--- src/rtl/pool_pkg.sv ---
`default_nettype none
// ============================================================================
//  Module      : pool_pkg
//  Description : Shared types and constants for the 1x2 max-unpool decoder
//                stage (FSM states, mode/index encodings, word widths).
//  Revision    : 1.0 - initial release
// ============================================================================
package pool_pkg;

    // Frame controller states
    typedef enum logic [1:0] {
        IDLE  = 2'd0,
        RUN   = 2'd1,
        FLUSH = 2'd2,
        DONE  = 2'd3
    } state_t;

    // Non-max slot handling
    localparam logic MODE_ZERO = 1'b0;
    localparam logic MODE_DUP  = 1'b1;

    // Argmax slot within the pair word
    localparam logic IDX_LO = 1'b0;
    localparam logic IDX_HI = 1'b1;

    localparam int PAIR_W = 32;
    localparam int ELEM_W = 16;

endpackage : pool_pkg
`default_nettype wire

--- src/rtl/unpool_pair_format.sv ---
`default_nettype none
// ============================================================================
//  Module      : unpool_pair_format
//  Description : Maps a pooled maximum, its argmax slot and the fill mode to
//                the reconstructed 32-bit pair word.
//  Revision    : 1.0 - initial release
// ============================================================================
module unpool_pair_format
    import pool_pkg::*;
(
    input  logic              i_mode,
    input  logic              i_idx,
    input  logic [ELEM_W-1:0] i_data,
    output logic [PAIR_W-1:0] o_word
);

    // Place the value in its original slot; the other slot is a copy or zero
    always_comb begin
        o_word = '0;
        if (i_mode == MODE_DUP) begin
            o_word = {i_data, i_data};
        end else if (i_idx == IDX_HI) begin
            o_word = {i_data, {ELEM_W{1'b0}}};
        end else if (i_idx == IDX_LO) begin
            o_word = {{ELEM_W{1'b0}}, i_data};
        end
    end

endmodule : unpool_pair_format
`default_nettype wire

--- src/rtl/max_unpool_pair.sv ---
`default_nettype none
// ============================================================================
//  Module      : max_unpool_pair
//  Description : Decoder-side 1x2 max-unpool. Consumes one frame of pooled
//                16-bit maxima with argmax bits per start pulse and writes one
//                32-bit pair word per element into the output BRAM.
//  Revision    : 1.0 - initial release
// ============================================================================
module max_unpool_pair
    import pool_pkg::*;
#(
    parameter int NUM_ELEMS  = 1024,
    parameter int ADDR_WIDTH = 10
)(
    input  logic                  clk,
    input  logic                  rst,
    input  logic                  start,
    input  logic                  mode,
    input  logic                  in_valid,
    input  logic [ELEM_W-1:0]     in_data,
    input  logic                  in_idx,
    output logic                  in_ready,
    output logic [PAIR_W-1:0]     Output_write_data,
    output logic [3:0]            Output_BRAM_we,
    output logic [ADDR_WIDTH-1:0] Output_BRAM_addr,
    output logic                  busy,
    output logic                  done
);

    // One extra bit so the count can reach NUM_ELEMS itself
    localparam int CNT_W = $clog2(NUM_ELEMS + 1);
    localparam logic [CNT_W-1:0] c_last = CNT_W'(NUM_ELEMS);
    localparam logic [CNT_W-1:0] c_one  = CNT_W'(1);

    state_t                r_state_q, w_state_d;
    logic [CNT_W-1:0]      r_count_q, w_count_d;
    logic                  r_mode_q,  w_mode_d;
    logic [PAIR_W-1:0]     r_wdata_q, w_wdata_d;
    logic [3:0]            r_we_q,    w_we_d;
    logic [ADDR_WIDTH-1:0] r_addr_q,  w_addr_d;

    logic [PAIR_W-1:0]     w_word;
    logic [ADDR_WIDTH-1:0] w_count_addr;
    logic [CNT_W-1:0]      w_count_inc;
    logic                  w_ready;
    logic                  w_busy;
    logic                  w_done;

    unpool_pair_format u_format (
        .i_mode (r_mode_q),
        .i_idx  (in_idx),
        .i_data (in_data),
        .o_word (w_word)
    );

    // Element count never exceeds NUM_ELEMS-1 when used as an address, so
    // resizing to the BRAM address width is lossless.
    generate
        if (CNT_W > ADDR_WIDTH) begin : g_addr_trunc
            assign w_count_addr = r_count_q[ADDR_WIDTH-1:0];
        end else if (CNT_W == ADDR_WIDTH) begin : g_addr_same
            assign w_count_addr = r_count_q;
        end else begin : g_addr_ext
            assign w_count_addr = {{(ADDR_WIDTH-CNT_W){1'b0}}, r_count_q};
        end
    endgenerate

    assign w_count_inc = r_count_q + c_one;

    // Next-state, accept handling and write-port formation
    always_comb begin
        w_state_d = r_state_q;
        w_count_d = r_count_q;
        w_mode_d  = r_mode_q;
        w_wdata_d = r_wdata_q;
        w_addr_d  = r_addr_q;
        w_we_d    = 4'h0;
        w_ready   = 1'b0;
        w_busy    = 1'b0;
        w_done    = 1'b0;
        case (r_state_q)
            IDLE: begin
                if (start) begin
                    w_mode_d  = mode;
                    w_count_d = '0;
                    w_state_d = RUN;
                end
            end
            RUN: begin
                w_ready = 1'b1;
                w_busy  = 1'b1;
                if (in_valid) begin
                    w_we_d    = 4'hF;
                    w_wdata_d = w_word;
                    w_addr_d  = w_count_addr;
                    w_count_d = w_count_inc;
                    if (w_count_inc == c_last) begin
                        w_state_d = FLUSH;
                    end
                end
            end
            FLUSH: begin
                w_busy    = 1'b1;
                w_state_d = DONE;
            end
            DONE: begin
                w_done    = 1'b1;
                w_state_d = IDLE;
            end
            default: begin
                w_state_d = IDLE;
            end
        endcase
    end

    // State, counter and BRAM write-port registers
    always_ff @(posedge clk) begin
        if (rst) begin
            r_state_q <= IDLE;
            r_count_q <= '0;
            r_mode_q  <= MODE_ZERO;
            r_wdata_q <= '0;
            r_we_q    <= 4'h0;
            r_addr_q  <= '0;
        end else begin
            r_state_q <= w_state_d;
            r_count_q <= w_count_d;
            r_mode_q  <= w_mode_d;
            r_wdata_q <= w_wdata_d;
            r_we_q    <= w_we_d;
            r_addr_q  <= w_addr_d;
        end
    end

    assign in_ready          = w_ready;
    assign busy              = w_busy;
    assign done              = w_done;
    assign Output_write_data = r_wdata_q;
    assign Output_BRAM_we    = r_we_q;
    assign Output_BRAM_addr  = r_addr_q;

endmodule : max_unpool_pair
`default_nettype wire
--- config.mk ---
export PLATFORM = ihp-sg13g2
export DESIGN_NAME = max_unpool_pair
export DESIGN_NICKNAME = d
export VERILOG_FILES = /design/src/rtl/pool_pkg.sv /design/src/rtl/unpool_pair_format.sv /design/src/rtl/max_unpool_pair.sv
export SDC_FILE = /design/constraint.sdc
export NUM_CORES = 1
export LEC_CHECK = 0
export ABC_AREA = 1
export BUFFER_PORTS_ARGS = -buffer_cell sg13g2_buf_2
export CAP_MARGIN = 20
export CORE_MARGIN = 24
export CORE_UTILIZATION = 48
export DETAILED_ROUTE_END_ITERATION = 8
export GPL_TIMING_DRIVEN = 0
export PLACE_DENSITY = 0.84
export SLEW_MARGIN = 20
export SYNTH_ARGS = -nofsm -noshare
export SYNTH_HDL_FRONTEND = slang
export SYNTH_SLANG_ARGS = --single-unit
--- constraint.sdc ---
create_clock -name clk -period 1.1 [get_ports clk]
set_input_delay 0.055 -clock clk [delete_from_list [all_inputs] [get_ports clk]]
set_output_delay 0.055 -clock clk [all_outputs]
set_load 0.01 [all_outputs]
--- ihp-sg13g2_excerpts/config.mk ---
# Excerpt of ihp-sg13g2/config.mk
# A value set with ?= is a default, which the design's own settings replace.
export DONT_USE_CELLS += \
sg13g2_lgcp_1 \
sg13g2_sighold \
sg13g2_slgcp_1 \
sg13g2_dfrbp_2
export IO_PLACER_V ?= Metal2
export IO_PLACER_H ?= Metal3
export MIN_ROUTING_LAYER    ?= Metal2
export MAX_ROUTING_LAYER    ?= Metal5
--- ihp-sg13g2_excerpts/tech.lef ---
# Excerpt of ihp-sg13g2/lef/sg13g2_tech.lef
LAYER Metal2
  TYPE ROUTING ;
  DIRECTION VERTICAL ;
  PITCH 0.48 ;
  WIDTH 0.20 ;
END Metal2
LAYER Metal3
  TYPE ROUTING ;
  DIRECTION HORIZONTAL ;
  PITCH 0.42 ;
  WIDTH 0.20 ;
END Metal3
LAYER Metal4
  TYPE ROUTING ;
  DIRECTION VERTICAL ;
  PITCH 0.48 ;
  WIDTH 0.20 ;
END Metal4
LAYER Metal5
  TYPE ROUTING ;
  DIRECTION HORIZONTAL ;
  PITCH 0.42 ;
  WIDTH 0.20 ;
END Metal5
# Excerpt of ihp-sg13g2/lef/sg13g2_stdcell.lef
SITE CoreSite
  CLASS CORE ;
  SIZE 0.48 BY 3.78 ;
END CoreSite
--- ihp-sg13g2_excerpts/setRC.tcl ---
# Excerpt of ihp-sg13g2/setRC.tcl
# kohm/um and pF/um, for estimates until the routed wires are extracted.
set_layer_rc -layer Metal2 -resistance 2.53519E-03 -capacitance 1.69121E-04
set_layer_rc -layer Metal3 -resistance 1.54329E-03 -capacitance 1.82832E-04
set_layer_rc -layer Metal4 -resistance 6.31424E-04 -capacitance 1.66454E-04
set_layer_rc -layer Metal5 -resistance 6.84051E-04 -capacitance 8.57431E-05
set_wire_rc -signal -resistance 2.07259E-03 -capacitance 1.73072E-04
set_wire_rc -clock -resistance 2.48603E-03 -capacitance 1.44812E-04
--- ihp-sg13g2_excerpts/cells.lib ---
/* Excerpt of the cell library that the flow read, with its values unchanged. It holds, for a
   selection of cell families, the type with the most total area after synthesis of run 1. Some
   cells of the worst setup path after synthesis of run 1 are included. Delay tables are given for
   some arcs of that path, cut to the rows and columns near its slews and loads. Other cells,
   attributes and tables are omitted. */
/* ihp-sg13g2/lib/sg13g2_stdcell_typ_1p20V_25C.lib */
library (sg13g2_stdcell_typ_1p20V_25C) {
  delay_model : table_lookup;
  capacitive_load_unit (1,pf);
  leakage_power_unit : "1pW";
  time_unit : "1ns";
  voltage_unit : "1V";
  nom_temperature : 25;
  nom_voltage : 1.2;
  operating_conditions (sg13g2_stdcell_typ_1p20V_25C) {
    process : 1;
    temperature : 25;
    voltage : 1.2;
  }
  lu_table_template (TIMING_DELAY_7x7ds1) {
    variable_1 : input_net_transition;
    variable_2 : total_output_net_capacitance;
  }
  cell (sg13g2_a21oi_1) {
    area : 9.072;
    cell_leakage_power : 114.477;
    pin (Y) {
      direction : "output";
      function : "!((A1*A2)+B1)";
      max_capacitance : 0.3;
    }
    pin (A1) {
      direction : "input";
      capacitance : 0.00301392;
    }
    pin (A2) {
      direction : "input";
      capacitance : 0.00304949;
    }
    pin (B1) {
      direction : "input";
      capacitance : 0.00287829;
    }
  }
  cell (sg13g2_and2_1) {
    area : 9.072;
    pin (X) {
      direction : "output";
      function : "(A*B)";
      max_capacitance : 0.3;
      timing () {
        related_pin : "A";
        timing_sense : positive_unate;
        timing_type : combinational;
        cell_fall (TIMING_DELAY_7x7ds1) {
          index_1 ("0.0186, 0.0966, 0.174, 0.3294");
          index_2 ("0.001, 0.0234, 0.039");
          values ( \
            "0.0563805, 0.112298, 0.147222", \
            "0.0899375, 0.147249, 0.182314", \
            "0.110853, 0.169767, 0.205039", \
            "0.140165, 0.202738, 0.237988" \
          );
        }
      }
    }
    pin (A) {
      direction : "input";
      capacitance : 0.00254256;
    }
    pin (B) {
      direction : "input";
      capacitance : 0.00253612;
    }
  }
  cell (sg13g2_buf_8) {
    area : 23.5872;
    pin (X) {
      direction : "output";
      function : "A";
      max_capacitance : 2.4;
      timing () {
        related_pin : "A";
        timing_sense : positive_unate;
        timing_type : combinational;
        cell_fall (TIMING_DELAY_7x7ds1) {
          index_1 ("0.0186, 0.0966, 0.174");
          index_2 ("0.001, 0.1872, 0.312");
          values ( \
            "0.0630408, 0.128584, 0.164302", \
            "0.100198, 0.166951, 0.202729", \
            "0.124937, 0.193854, 0.229647" \
          );
        }
      }
    }
    pin (A) {
      direction : "input";
      capacitance : 0.00856578;
    }
  }
  cell (sg13g2_dfrbpq_1) {
    area : 48.9888;
    cell_leakage_power : 510.516;
    pin (Q) {
      direction : "output";
      function : "IQ";
      max_capacitance : 0.3;
      timing () {
        related_pin : "CLK";
        timing_sense : non_unate;
        timing_type : rising_edge;
        cell_rise (TIMING_DELAY_7x7ds1) {
          index_1 ("0.0186, 0.0966");
          index_2 ("0.001, 0.0234, 0.039");
          values ( \
            "0.156312, 0.221556, 0.264872", \
            "0.193883, 0.259702, 0.303134" \
          );
        }
      }
    }
    pin (CLK) {
      direction : "input";
      capacitance : 0.00276968;
    }
    pin (D) {
      direction : "input";
      capacitance : 0.00141962;
    }
    pin (RESET_B) {
      direction : "input";
      capacitance : 0.00508666;
    }
    ff (IQ,IQN) {
      clear : "RESET_B'";
      clocked_on : "CLK";
      next_state : "D";
    }
  }
  cell (sg13g2_inv_1) {
    area : 5.4432;
    cell_leakage_power : 63.0032;
    pin (Y) {
      direction : "output";
      function : "!(A)";
      max_capacitance : 0.3;
    }
    pin (A) {
      direction : "input";
      capacitance : 0.00286745;
    }
  }
  cell (sg13g2_nand3_1) {
    area : 9.072;
    cell_leakage_power : 87.1848;
    pin (Y) {
      direction : "output";
      function : "!(A*B*C)";
      max_capacitance : 0.3;
      timing () {
        related_pin : "C";
        timing_sense : negative_unate;
        timing_type : combinational;
        cell_fall (TIMING_DELAY_7x7ds1) {
          index_1 ("0.0186, 0.0966");
          index_2 ("0.001, 0.0234, 0.039");
          values ( \
            "0.0571511, 0.192513, 0.285443", \
            "0.0828929, 0.223763, 0.317191" \
          );
        }
      }
    }
    pin (A) {
      direction : "input";
      capacitance : 0.00287977;
    }
    pin (B) {
      direction : "input";
      capacitance : 0.00300949;
    }
    pin (C) {
      direction : "input";
      capacitance : 0.00297917;
    }
  }
  cell (sg13g2_nor2_2) {
    area : 10.8864;
    pin (Y) {
      direction : "output";
      function : "!(A+B)";
      max_capacitance : 0.3;
      timing () {
        related_pin : "B";
        timing_sense : negative_unate;
        timing_type : combinational;
        cell_rise (TIMING_DELAY_7x7ds1) {
          index_1 ("0.0186, 0.0966");
          index_2 ("0.0234, 0.039, 0.0648");
          values ( \
            "0.0993172, 0.144975, 0.219761", \
            "0.133242, 0.179925, 0.255235" \
          );
        }
      }
    }
    pin (A) {
      direction : "input";
      capacitance : 0.00580332;
    }
    pin (B) {
      direction : "input";
      capacitance : 0.00560432;
    }
  }
  cell (sg13g2_o21ai_1) {
    area : 9.072;
    cell_leakage_power : 126.64;
    pin (Y) {
      direction : "output";
      function : "!((A1+A2)*B1)";
      max_capacitance : 0.3;
    }
    pin (A1) {
      direction : "input";
      capacitance : 0.00337155;
    }
    pin (A2) {
      direction : "input";
      capacitance : 0.0033406;
    }
    pin (B1) {
      direction : "input";
      capacitance : 0.00320963;
    }
  }
}
# --- Cells and area after synthesis of run 1, for the excerpt's cell types ---
synth_cell_usage:
  columns: ["lib_cell", "n", "area_um2"]
  rows:
  - ["dfrbpq_1", 57, 2792.4]
  - ["o21ai_1", 45, 408.2]
  - ["nand3_1", 38, 344.7]
  - ["a21oi_1", 31, 281.2]
  - ["inv_1", 24, 130.6]
  - ["buf_8", 1, 23.6]
  - ["nor2_2", 1, 10.9]
  - ["and2_1", 1, 9.1]
  - ["types not in the excerpt (15)", 88, 729.4]
  - ["all cells", 286, 4730.1]

# --- Cell delays on the worst setup path before layout of run 1 ---
# OpenSTA, ideal clock, no wires.
synth_launch:
  path_kind: "register to register"
  launch_clock_arrival_ns: 0.0000
synth_path_arcs:
  columns: ["lib_cell", "pins", "edge_in_out", "in_slew_ns", "output_load_pF", "cell_delay_ns", "out_arrival_ns"]
  rows:
  - ["dfrbpq_1", "CLK->Q", "rise->rise", 0.0000, 0.0172, 0.1944, 0.1944]
  - ["inv_2", "A->Y", "rise->fall", 0.0793, 0.0143, 0.0527, 0.2471]
  - ["nor2_2", "B->Y", "fall->rise", 0.0380, 0.0375, 0.1492, 0.3963]
  - ["nand2_1", "A->Y", "rise->fall", 0.1709, 0.0084, 0.1098, 0.5061]
  - ["buf_8", "A->X", "fall->fall", 0.0847, 0.0319, 0.1056, 0.6117]
  - ["nor3_1", "C->Y", "fall->rise", 0.0296, 0.0031, 0.0774, 0.6891]
  - ["nand3_1", "C->Y", "rise->fall", 0.0802, 0.0113, 0.1416, 0.8306]
  - ["and2_1", "A->X", "fall->fall", 0.1316, 0.0060, 0.1123, 0.9430]
  - ["a21oi_2", "A2->Y", "fall->rise", 0.0328, 0.0014, 0.0572, 1.0002]
synth_capture:
  arrival_time_ns: 1.0002
  required_time_ns: 0.9753
  setup_slack_ns: -0.0249

==> impl_metrics.ini, run 1 <==
[flow_run]
cap_violations = 0

[sta]
finalCriticalPeriod_ns = 1.35
timing.final.max_slew_violations = 0
drv_fanout = 1
postLayoutSetupSlackWorst_ns = -0.245
clock_skew_ns = 0.00713
timing.setup.tns_ns = -3.85
hold_slack_ns = 0.102
setup_violations = 46
max_freq_mhz = 743
timing.final.hold_violations = 0
final.period_utilization = 1.22
unrepaired_setup_endpoints_after_global_routing = yes
maxSlewHeadroom = 0.885
timing_worst_slew_pin_value_ns = 0.289

[critical_path]
timing.rr.start = r_count_q[1]
worst-path-stages = 9
timing_worst_setup_path_type = reg -> reg
regToRegEndpoint = r_count_q[9]
worstRegToRegCells = 9
critPathArrivalTime_ns = 1.55
cp_top_family = simple AND/OR/NAND/NOR gates
path_buf_inv = 1
r2r_setup_slack_ns = -0.25
cp.required_ns = 1.31
cp_max_fo = 4
startpoint_class = flip-flop
worstSetupEndpointType = flip-flop
cpMaxStageDelayCell = sg13g2_dfrbpq_2
ordered_list_of_cells_on_the_worst_path = nand2_2 > nor3_2 > nand3_1 > nor3_2 > buf_1 > nand2_2 > o21ai_1 > nand2_1 > nor2_1
critical-path-max-stage-delay_ns = 0.19

[routing]
length_of_the_first_detailed_routing_pass_in_iterations = 5
drt_iter0_drc = 369
wirelength_metal2_um = 8580
totalWireLength_um = 17800
wl_per_cell_um = 34.2
remaining_drc_errors = 0
remaining_antenna_violation_count = 0
via_count = 3324
drt-vias-per-instance = 6.38
wl_metal4_um = 2360
metal3RoutedLength_um = 6860

[place]
io_buffer_count = 70
worst_setup_timing_slack_at_the_placement_stage_ns = -0.582
hpwlAfterDp_um = 8640
gp_congestion = 0.532

[floorplanning]
die-height_um = 147
die_width_um = 147
count_of_inserted_tapcells = 0
floorplan.initialDensity = 0.506
placeableCoreArea_um2 = 9340
floorplan.io_pins = 71
dieArea_um2 = 21700
std_cell_rows = 25

[pwr]
power.share.combinational = 0.130
cellInternalPower_mw = 4.45
power.switching_fraction = 0.206
share_seq_of_total_power = 0.526
clock_power_share = 0.344
power.density_nw_per_um2 = 724
peakVddDrop_v = 0.0110
power.net_switching_mw = 1.15
leakage_nw = 181

[grt]
initial_antenna_violation_count = 0
grt_pass1_wl_um = 21900
grt_busiest_layer = Metal2
globalRouteTotalUtil = 0.0935
number_of_global_route_vias_before_repair = 2977
groute.layer.metal3.usage = 0.129
grt.metal2_usage = 0.257
grt-ovfl-total = 0
grt_start_max_net_pins = 17
metal4_usage = 0.00381

[clocking]
clk_transition_reported_paths_ns = 0.04
clock_sinks = 57
clockRootBuffer = sg13g2_buf_4
cts_inserted_buffers = 17
cts.path.max_buffers = 2
cts_tree = built
clk-insertion-delay-late_ns = 0.34
ctsHtreeMaxLevel = 4

[logic_synthesis]
avgSynthCellArea_um2 = 16.5
seq_total_area_yosys = 0.590
ys.warnings.count = 1
ys_seq_elements = 57
synth_area_um2 = 4730
synthCells = 286
synth_cell_types = 23

[finish]
fraction_of_layout_cells_with_a_size_suffix_above_1 = 0.313
area_delta_synth_final_pct = 63.4
inserted_diodes = 0
nets = 530

[worst_hold_path]
hold_ep = r_count_q[0]
worstHoldStart = rst
holdCritPathClass = in -> reg
hold-path-cell-count = 5

[run_status]
violations_in_the_final_reports = max-fanout violations, negative setup slack
outcome = finished, violations left
-- flip-flops by register name (all words and copies together), names as in the netlist --
name,cells
r_state_q,2
Output_BRAM_addr,10
r_mode_q,1
Output_BRAM_we,1
Output_write_data,32
r_count_q,11
-- power by group through the flow --
stage | clock network [mW] | logic, mW | registers [mW]
after detailed placement | 0 | 0.398 | 2.97
final | 1.93 | 0.728 | 2.95
after global routing | 2.02 | 0.773 | 2.95
after CTS | 1.86 | 0.539 | 2.94
after global placement | 0 | 0.361 | 2.97
after floorplan | 0 | 0.202 | 2.98
-- logic make-up (layout without fill, tap and decap cells) --
logic type,Yosys count,in the layout,share of synthesized area
compound gates,77,77,0.149
xor+xnor,1,1,0.00307
buf+inv,48,227,0.0752
flops,57,57,0.590
other cells,1,57,0.00153
simple gates,102,102,0.181
-- worst reg2reg max path, stage by stage (launching register included) --
cell	delay (ns)
sg13g2_dfrbpq_2	0.19
sg13g2_nand2_2	0.06
sg13g2_nor3_2	0.14
sg13g2_nand3_1	0.14
sg13g2_nor3_2	0.15
sg13g2_buf_1	0.12
sg13g2_nand2_2	0.08
sg13g2_o21ai_1	0.18
sg13g2_nand2_1	0.09
sg13g2_nor2_1	0.07
-- final cells by class --
| class | instances | area, um^2 |
|---|---|---|
| Sequential cell | 57 | 2800 |
| Timing Repair Buffer | 150 | 1880 |
| Multi-Input combinational cell | 180 | 1740 |
| Fill cell | 298 | 1610 |
| Clock buffer | 25 | 450 |
| Tie cell | 57 | 414 |
| Buffer | 18 | 229 |
| Inverter | 27 | 178 |
| Clock inverter | 7 | 38.1 |
-- per-layer routing --
metal / up-vias / share of wire
Metal1: 1408 / -
Metal2: 1610 / 0.48
Metal3: 299 / 0.38
Metal4: 7 / 0.13
Metal5: - / 0.0017
-- cells in the mapped netlist, drive strengths merged --
master	instances	area, um^2
dfrbpq	57	2790
o21ai	45	408
nand2	43	316
nand3	38	345
a21oi	32	296
inv	27	156
buf	21	200
nor3	11	114
nor2	7	54.4
and2	1	9.07
nand2b	1	9.07
nor2b	1	9.07
tiehi	1	7.26
xor2	1	14.5
-- cell usage in the layout, fill, tap and decap left out, drive strengths merged --
master,count
xor2,1
buf,173
o21ai,45
nor2b,1
tiehi,57
nand3,38
nand2b,1
and2,1
dfrbpq,57
dlygate4sd3,20
inv,34
nand2,43
nor2,7
nor3,11
a21oi,32
-- stage by stage --
stage / util / area [um^2] / std cells / power (mW)
2_1_floorplan: - / 5140 / 342 / 3.18
6_report: 0.827 / 7730 / 521 / 5.60
3_3_place_gp: 0.618 / 5780 / 412 / 3.33
4_1_cts: 0.772 / 7210 / 510 / 5.34
3_5_place_dp: 0.634 / 5920 / 432 / 3.37
5_1_grt: 0.827 / 7730 / 521 / 5.75
-- timing repair --
action                     CTS  global route
gates resized for setup     52            54
setup endpoints to repair   57            52
setup buffers               28            20
pin swaps                   18            28
hold endpoints to repair    37             2
hold buffers                19             1
-- worst max-delay path by stage --
stage                       startpoint                   end
after CTS                 r_count_q[1]         r_count_q[10]
after global placement    r_count_q[1]         r_count_q[10]
after global routing      r_count_q[3]          r_count_q[9]
after detailed placement  r_state_q[0]  Output_write_data[9]
final                     r_count_q[1]          r_count_q[9]
after floorplan           r_state_q[0]         r_count_q[10]
(Power assumes the default switching activity.)
==> inputs of run 2 (changes only) <==
--- a/config.mk
+++ b/config.mk
@@ -6,12 +6,13 @@
 export NUM_CORES = 1
 export LEC_CHECK = 0
 export ABC_AREA = 1
-export BUFFER_PORTS_ARGS = -buffer_cell sg13g2_buf_2
 export CAP_MARGIN = 20
 export CORE_MARGIN = 24
-export CORE_UTILIZATION = 48
+export CORE_UTILIZATION = 55
 export DETAILED_ROUTE_END_ITERATION = 8
+export DONT_BUFFER_PORTS = 1
 export GPL_TIMING_DRIVEN = 0
+export HOLD_SLACK_MARGIN = 0.02
 export PLACE_DENSITY = 0.84
 export SLEW_MARGIN = 20
 export SYNTH_ARGS = -nofsm -noshare
==> run 2 against run 1 <==
The run ends with negative hold slack, max-fanout violations, negative setup slack unresolved; utilization grew 6.6 points; via count shrank 15%; die area shrank 8.7%; hold slack lost 0.15 ns; critical path type unchanged; design area shrank 6.9%; global-route usage shrank 0.35 points; clock power shrank 2%; largest power group unchanged; first-iteration DRC count shrank 4.3%; highest routed layer unchanged; critical path depth grew 1; maximum frequency shrank 0.16%.
==> impl_metrics.ini, run 2 (synthesis results as in run 1) <==
[floorplanning]
std_cell_rows = 23
die_width_um = 141
placeableCoreArea_um2 = 8050
count_of_inserted_tapcells = 0
die-height_um = 141
dieArea_um2 = 19800
floorplan.io_pins = 71
floorplan.initialDensity = 0.587

[sta]
timing.final.max_slew_violations = 0
timing.final.hold_violations = 1
finalCriticalPeriod_ns = 1.35
max_freq_mhz = 742
maxSlewHeadroom = 0.895
timing_worst_slew_pin_value_ns = 0.264
postLayoutSetupSlackWorst_ns = -0.247
clock_skew_ns = 0.00583
drv_fanout = 1
final.period_utilization = 1.22
hold_slack_ns = -0.0513
setup_violations = 55
unrepaired_setup_endpoints_after_global_routing = yes

[place]
hpwlAfterDp_um = 8090
io_buffer_count = 0
postPlaceCellArea_um2 = 5290
gp_congestion = 0.537
worst_setup_timing_slack_at_the_placement_stage_ns = -0.617

[pwr]
totalPowerFinal_mw = 5.49
share_seq_of_total_power = 0.542
clock_power_share = 0.344
power.switching_fraction = 0.196
cellInternalPower_mw = 4.41
power.density_nw_per_um2 = 762
leakage_nw = 133
peakVddDrop_v = 0.00904
power.net_switching_mw = 1.08
power.share.combinational = 0.114

[critical_path]
timing.rr.start = r_count_q[0]
cp_max_fo = 5
ordered_list_of_cells_on_the_worst_path = nand2_2 > nor3_2 > nand3_1 > nor3_2 > nand3_1 > buf_4 > nand2_1 > nand2_1 > nand2_2 > nor2b_2
timing_worst_setup_path_type = reg -> reg
critPathArrivalTime_ns = 1.56
cp_top_family = simple AND/OR/NAND/NOR gates
r2r_setup_slack_ns = -0.25
cpMaxStageDelayCell = sg13g2_nor3_2
regToRegEndpoint = r_state_q[0]
worstSetupEndpointType = flip-flop
startpoint_class = flip-flop
worstRegToRegCells = 10
cp.required_ns = 1.31
critical-path-max-stage-delay_ns = 0.21
path_buf_inv = 1

[routing]
remaining_drc_errors = 0
totalWireLength_um = 14700
wl_per_cell_um = 32.3
via_count = 2823
drt_iter0_drc = 353
wirelength_metal2_um = 7350
length_of_the_first_detailed_routing_pass_in_iterations = 4
highest_layer = Metal5
metal3RoutedLength_um = 5850
wl_metal4_um = 1490
drt-vias-per-instance = 6.19
remaining_antenna_violation_count = 0

[clocking]
cts_tree = built
clk_transition_reported_paths_ns = 0.03
clockRootBuffer = sg13g2_buf_4
count_of_hold_buffers_inserted_by_post_cts_repair = 21
clk-insertion-delay-late_ns = 0.33
cts_inserted_buffers = 17
cts.path.max_buffers = 2
clock_sinks = 57
ctsHtreeMaxLevel = 4

[grt]
initial_antenna_violation_count = 0
grt_pass1_wl_um = 19200
number_of_global_route_vias_before_repair = 2534
grt_start_max_net_pins = 17
grt-ovfl-total = 0
globalRouteTotalUtil = 0.0900

[worst_hold_path]
worstHoldStart = in_valid
hold_ep = Output_BRAM_we[2]
hold-path-cell-count = 3
holdCritPathClass = in -> reg

[finish]
layout.core_utilization = 0.893
design_area_um2 = 7200
area_delta_synth_final_pct = 52.1
largest_reg_flops = 32
fraction_of_layout_cells_with_a_size_suffix_above_1 = 0.202
mostFrequentLayoutCells = sg13g2_buf_1, sg13g2_tiehi, sg13g2_dfrbpq_1, sg13g2_o21ai_1, sg13g2_nand2_1
inserted_diodes = 0
commonest_non_fill_non_tap_cell_in_the_layout = sg13g2_buf_1
nets = 465

[run_status]
violations_in_the_final_reports = negative hold slack, max-fanout violations, negative setup slack
outcome = finished, violations left

[flow_run]
cap_violations = 0
-- run 2: changes by cell type in the layout (fill, tap and decap cells not counted), sizes merged --
cell,previous run,this run
buf,173,108
-- run 2: stage by stage --
step                instances  setup TNS, ns
floorplan                 342       -0.00251
global placement          342          -5.78
detailed placement        362         -28.81
CTS                       440          -5.90
global route              456         -10.87
finish                    456          -7.35
-- run 2: worst reg2reg max path, delay by kind of cell, from the launching register on --
kind          cells  stage delay [ns]
simple gates      9             0.92
flops             1             0.19
buf+inv           1             0.12
-- run 2: worst max path at each step --
stage / cells after the start / startpoint / end / slack, ns
after floorplan: 8 / r_state_q[0] / r_count_q[10] / -0.003
after global placement: 8 / r_state_q[0] / r_count_q[10] / -0.19
after detailed placement: 11 / r_state_q[0] / Output_write_data[1] / -0.62
after CTS: 9 / r_state_q[0] / r_count_q[10] / -0.17
after global routing: 10 / r_count_q[2] / r_state_q[0] / -0.35
final: 10 / r_count_q[0] / r_state_q[0] / -0.25
-- run 2: timing repair --
| action | CTS | global route |
|---|---|---|
| pin swaps | 18 | 22 |
| hold endpoints to repair | 38 | 1 |
| gates resized for setup | 70 | 36 |
| setup buffers | 30 | 20 |
| setup endpoints to repair | 56 | 56 |
-- run 2: per-layer routing --
metal / vias up / global-route usage
Metal3: 190 / 0.128
Metal5: - / 0
Metal1: 1283 / -
Metal2: 1346 / 0.239
Metal4: 4 / 0.00657
-- run 2: area by class of cell --
cell class                      count  area [um^2]
Buffer                             20          279
Clock buffer                       25          450
Clock inverter                      7         38.1
Fill cell                         194          858
Inverter                           27          174
Multi-Input combinational cell    180         1730
Sequential cell                    57         2800
Tie cell                           57          414
Timing Repair Buffer               83         1320
-- run 2: power by group through the flow --
stage / clock (mW) / combinational (mW) / sequential [mW]
after floorplan: 0 / 0.202 / 2.98
after global placement: 0 / 0.247 / 3.00
after detailed placement: 0 / 0.283 / 3.00
after CTS: 1.86 / 0.512 / 2.97
after global routing: 2.00 / 0.664 / 2.98
final: 1.89 / 0.627 / 2.97
==> inputs of run 3 (changes only) <==
--- a/config.mk
+++ b/config.mk
@@ -18,3 +18,4 @@
 export SYNTH_ARGS = -nofsm -noshare
 export SYNTH_HDL_FRONTEND = slang
 export SYNTH_SLANG_ARGS = --single-unit
+export TNS_END_PERCENT = 1
==> run 3 against run 2 <==
The flow still finishes with violations (negative hold slack, max-fanout violations, negative setup slack); highest routed layer unchanged; die area did not move; sequential share of layout area rose by 4.3 points; total power fell by 6.7%; non-clock buffer count fell by 19; global-route usage fell by 1.2 points; largest cell class unchanged; design area fell by 10%; first-iteration DRC count fell by 50%; final cell count fell by 5.9%.
==> impl_metrics.ini, run 3 (synthesis results as in run 1) <==
[place]
postPlaceCellArea_um2 = 5290
gp_congestion = 0.552
io_buffer_count = 0
worst_setup_timing_slack_at_the_placement_stage_ns = -0.619
hpwlAfterDp_um = 7980

[sta]
hold_slack_ns = -0.0631
unrepaired_setup_endpoints_after_global_routing = yes
timing.setup.tns_ns = -3.86
postLayoutSetupSlackWorst_ns = -0.137
maxSlewHeadroom = 0.920
timing.final.hold_violations = 1
final.period_utilization = 1.12
finalCriticalPeriod_ns = 1.24
clock_skew_ns = 0.00765
timing.final.max_slew_violations = 0
max_freq_mhz = 808
timing_worst_slew_pin_value_ns = 0.200
drv_fanout = 1
setup_violations = 50

[flow_run]
cap_violations = 0

[pwr]
share_seq_of_total_power = 0.581
power.net_switching_uw = 888
totalPowerFinal_mw = 5.12
power.share.combinational = 0.088
clock_power_share = 0.331
cellInternalPower_mw = 4.23
power.density_nw_per_um2 = 791
leakage_nw = 152
peakVddDrop_v = 0.00828
power.switching_fraction = 0.174

[finish]
largest_reg_flops = 32
area_delta_synth_final_pct = 36.8
nets = 446
inserted_diodes = 0
design_area_um2 = 6470
fraction_of_layout_cells_with_a_size_suffix_above_1 = 0.147
commonest_non_fill_non_tap_cell_in_the_layout = sg13g2_tiehi
mostFrequentLayoutCells = sg13g2_tiehi, sg13g2_dfrbpq_1, sg13g2_o21ai_1, sg13g2_buf_1, sg13g2_nand2_1

[routing]
length_of_the_first_detailed_routing_pass_in_iterations = 4
via_count = 2422
totalWireLength_um = 10900
wl_per_cell_um = 25.4
drt-vias-per-instance = 5.65
remaining_drc_errors = 0
drt_iter0_drc = 176
remaining_antenna_violation_count = 0

[critical_path]
r2r_setup_slack_ns = -0.14
cp_top_family = buffers and inverters
cp_max_fo = 6
critical-path-max-stage-delay_ns = 0.20
ordered_list_of_cells_on_the_worst_path = inv_4 > nor2_2 > buf_8 > nand2_2 > buf_16 > inv_8 > nor2_2 > buf_2 > buf_8 > o21ai_1 > nand2_1 > nor2_1
critPathArrivalTime_ns = 1.44
path_buf_inv = 6
worstSetupEndpointType = flip-flop
cp.required_ns = 1.31
cpMaxStageDelayCell = sg13g2_dfrbpq_2
startpoint_class = flip-flop
timing_worst_setup_path_type = reg -> reg

[clocking]
cts.path.max_buffers = 2
clock_sinks = 57
cts_tree = built
count_of_hold_buffers_inserted_by_post_cts_repair = 19
clockRootBuffer = sg13g2_buf_4
cts_inserted_buffers = 17
clk_transition_reported_paths_ns = 0.03
ctsHtreeMaxLevel = 4
clk-insertion-delay-late_ns = 0.33

[grt]
grt_pass1_wl_um = 16600
globalRouteTotalUtil = 0.0779
initial_antenna_violation_count = 0
grt-ovfl-total = 0
number_of_global_route_vias_before_repair = 2396
grt_start_max_net_pins = 17

[run_status]
outcome = finished, violations left
violations_in_the_final_reports = negative hold slack, max-fanout violations, negative setup slack

[worst_hold_path]
holdCritPathClass = in -> reg

[floorplanning]
die_width_um = 141
std_cell_rows = 23
die-height_um = 141
floorplan.initialDensity = 0.587
placeableCoreArea_um2 = 8050
count_of_inserted_tapcells = 0
dieArea_um2 = 19800
floorplan.io_pins = 71
run 3: tightest hold or removal path, stage by stage:
cell	delay, ns
sg13g2_nand2_2	0.05
sg13g2_buf_16	0.08
sg13g2_nor2_2	0.04
run 3: power groups by stage:
| stage | registers (mW) | clock network (mW) | logic [mW] |
|---|---|---|---|
| final | 2.97 | 1.70 | 0.451 |
| after global routing | 2.98 | 1.84 | 0.494 |
| after CTS | 2.98 | 1.72 | 0.418 |
| after detailed placement | 3.00 | 0 | 0.279 |
| after global placement | 3.00 | 0 | 0.247 |
| after floorplan | 2.98 | 0 | 0.202 |
run 3: worst paths after layout:
path                            cells past startpoint           endpoint         start
worst max-delay path                               12       r_count_q[9]  r_state_q[0]
worst min-delay path                                3  Output_BRAM_we[2]      in_valid
worst max register to register                     12       r_count_q[9]  r_state_q[0]
worst min register to register                      2       r_count_q[2]  r_count_q[2]
run 3: stage by stage:
stage	cells	util
5_1_grt	429	0.803
3_3_place_gp	342	0.638
6_report	429	0.803
3_5_place_dp	362	0.656
4_1_cts	425	0.794
2_1_floorplan	342	-
run 3: layer usage:
layer	global-route usage	routed length, um
Metal5	0	20
Metal4	0.00329	614
Metal2	0.204	5700
Metal3	0.115	4580
run 3: timing repair:
item	CTS	global route
endpoints found under the hold margin	38	1
gates resized for setup	45	10
setup endpoints to repair	56	55
pin swaps	13	13
setup buffers	21	4
run 3: area by class of cell:
type | count | area, um^2
clock buffer | 17 | 392
tie | 57 | 414
inverter | 27 | 169
sequential | 57 | 2800
clock inverter | 7 | 38.1
fill | 296 | 1580
timing repair buffer | 64 | 846
buffer | 20 | 181
multi-input combinational | 180 | 1630
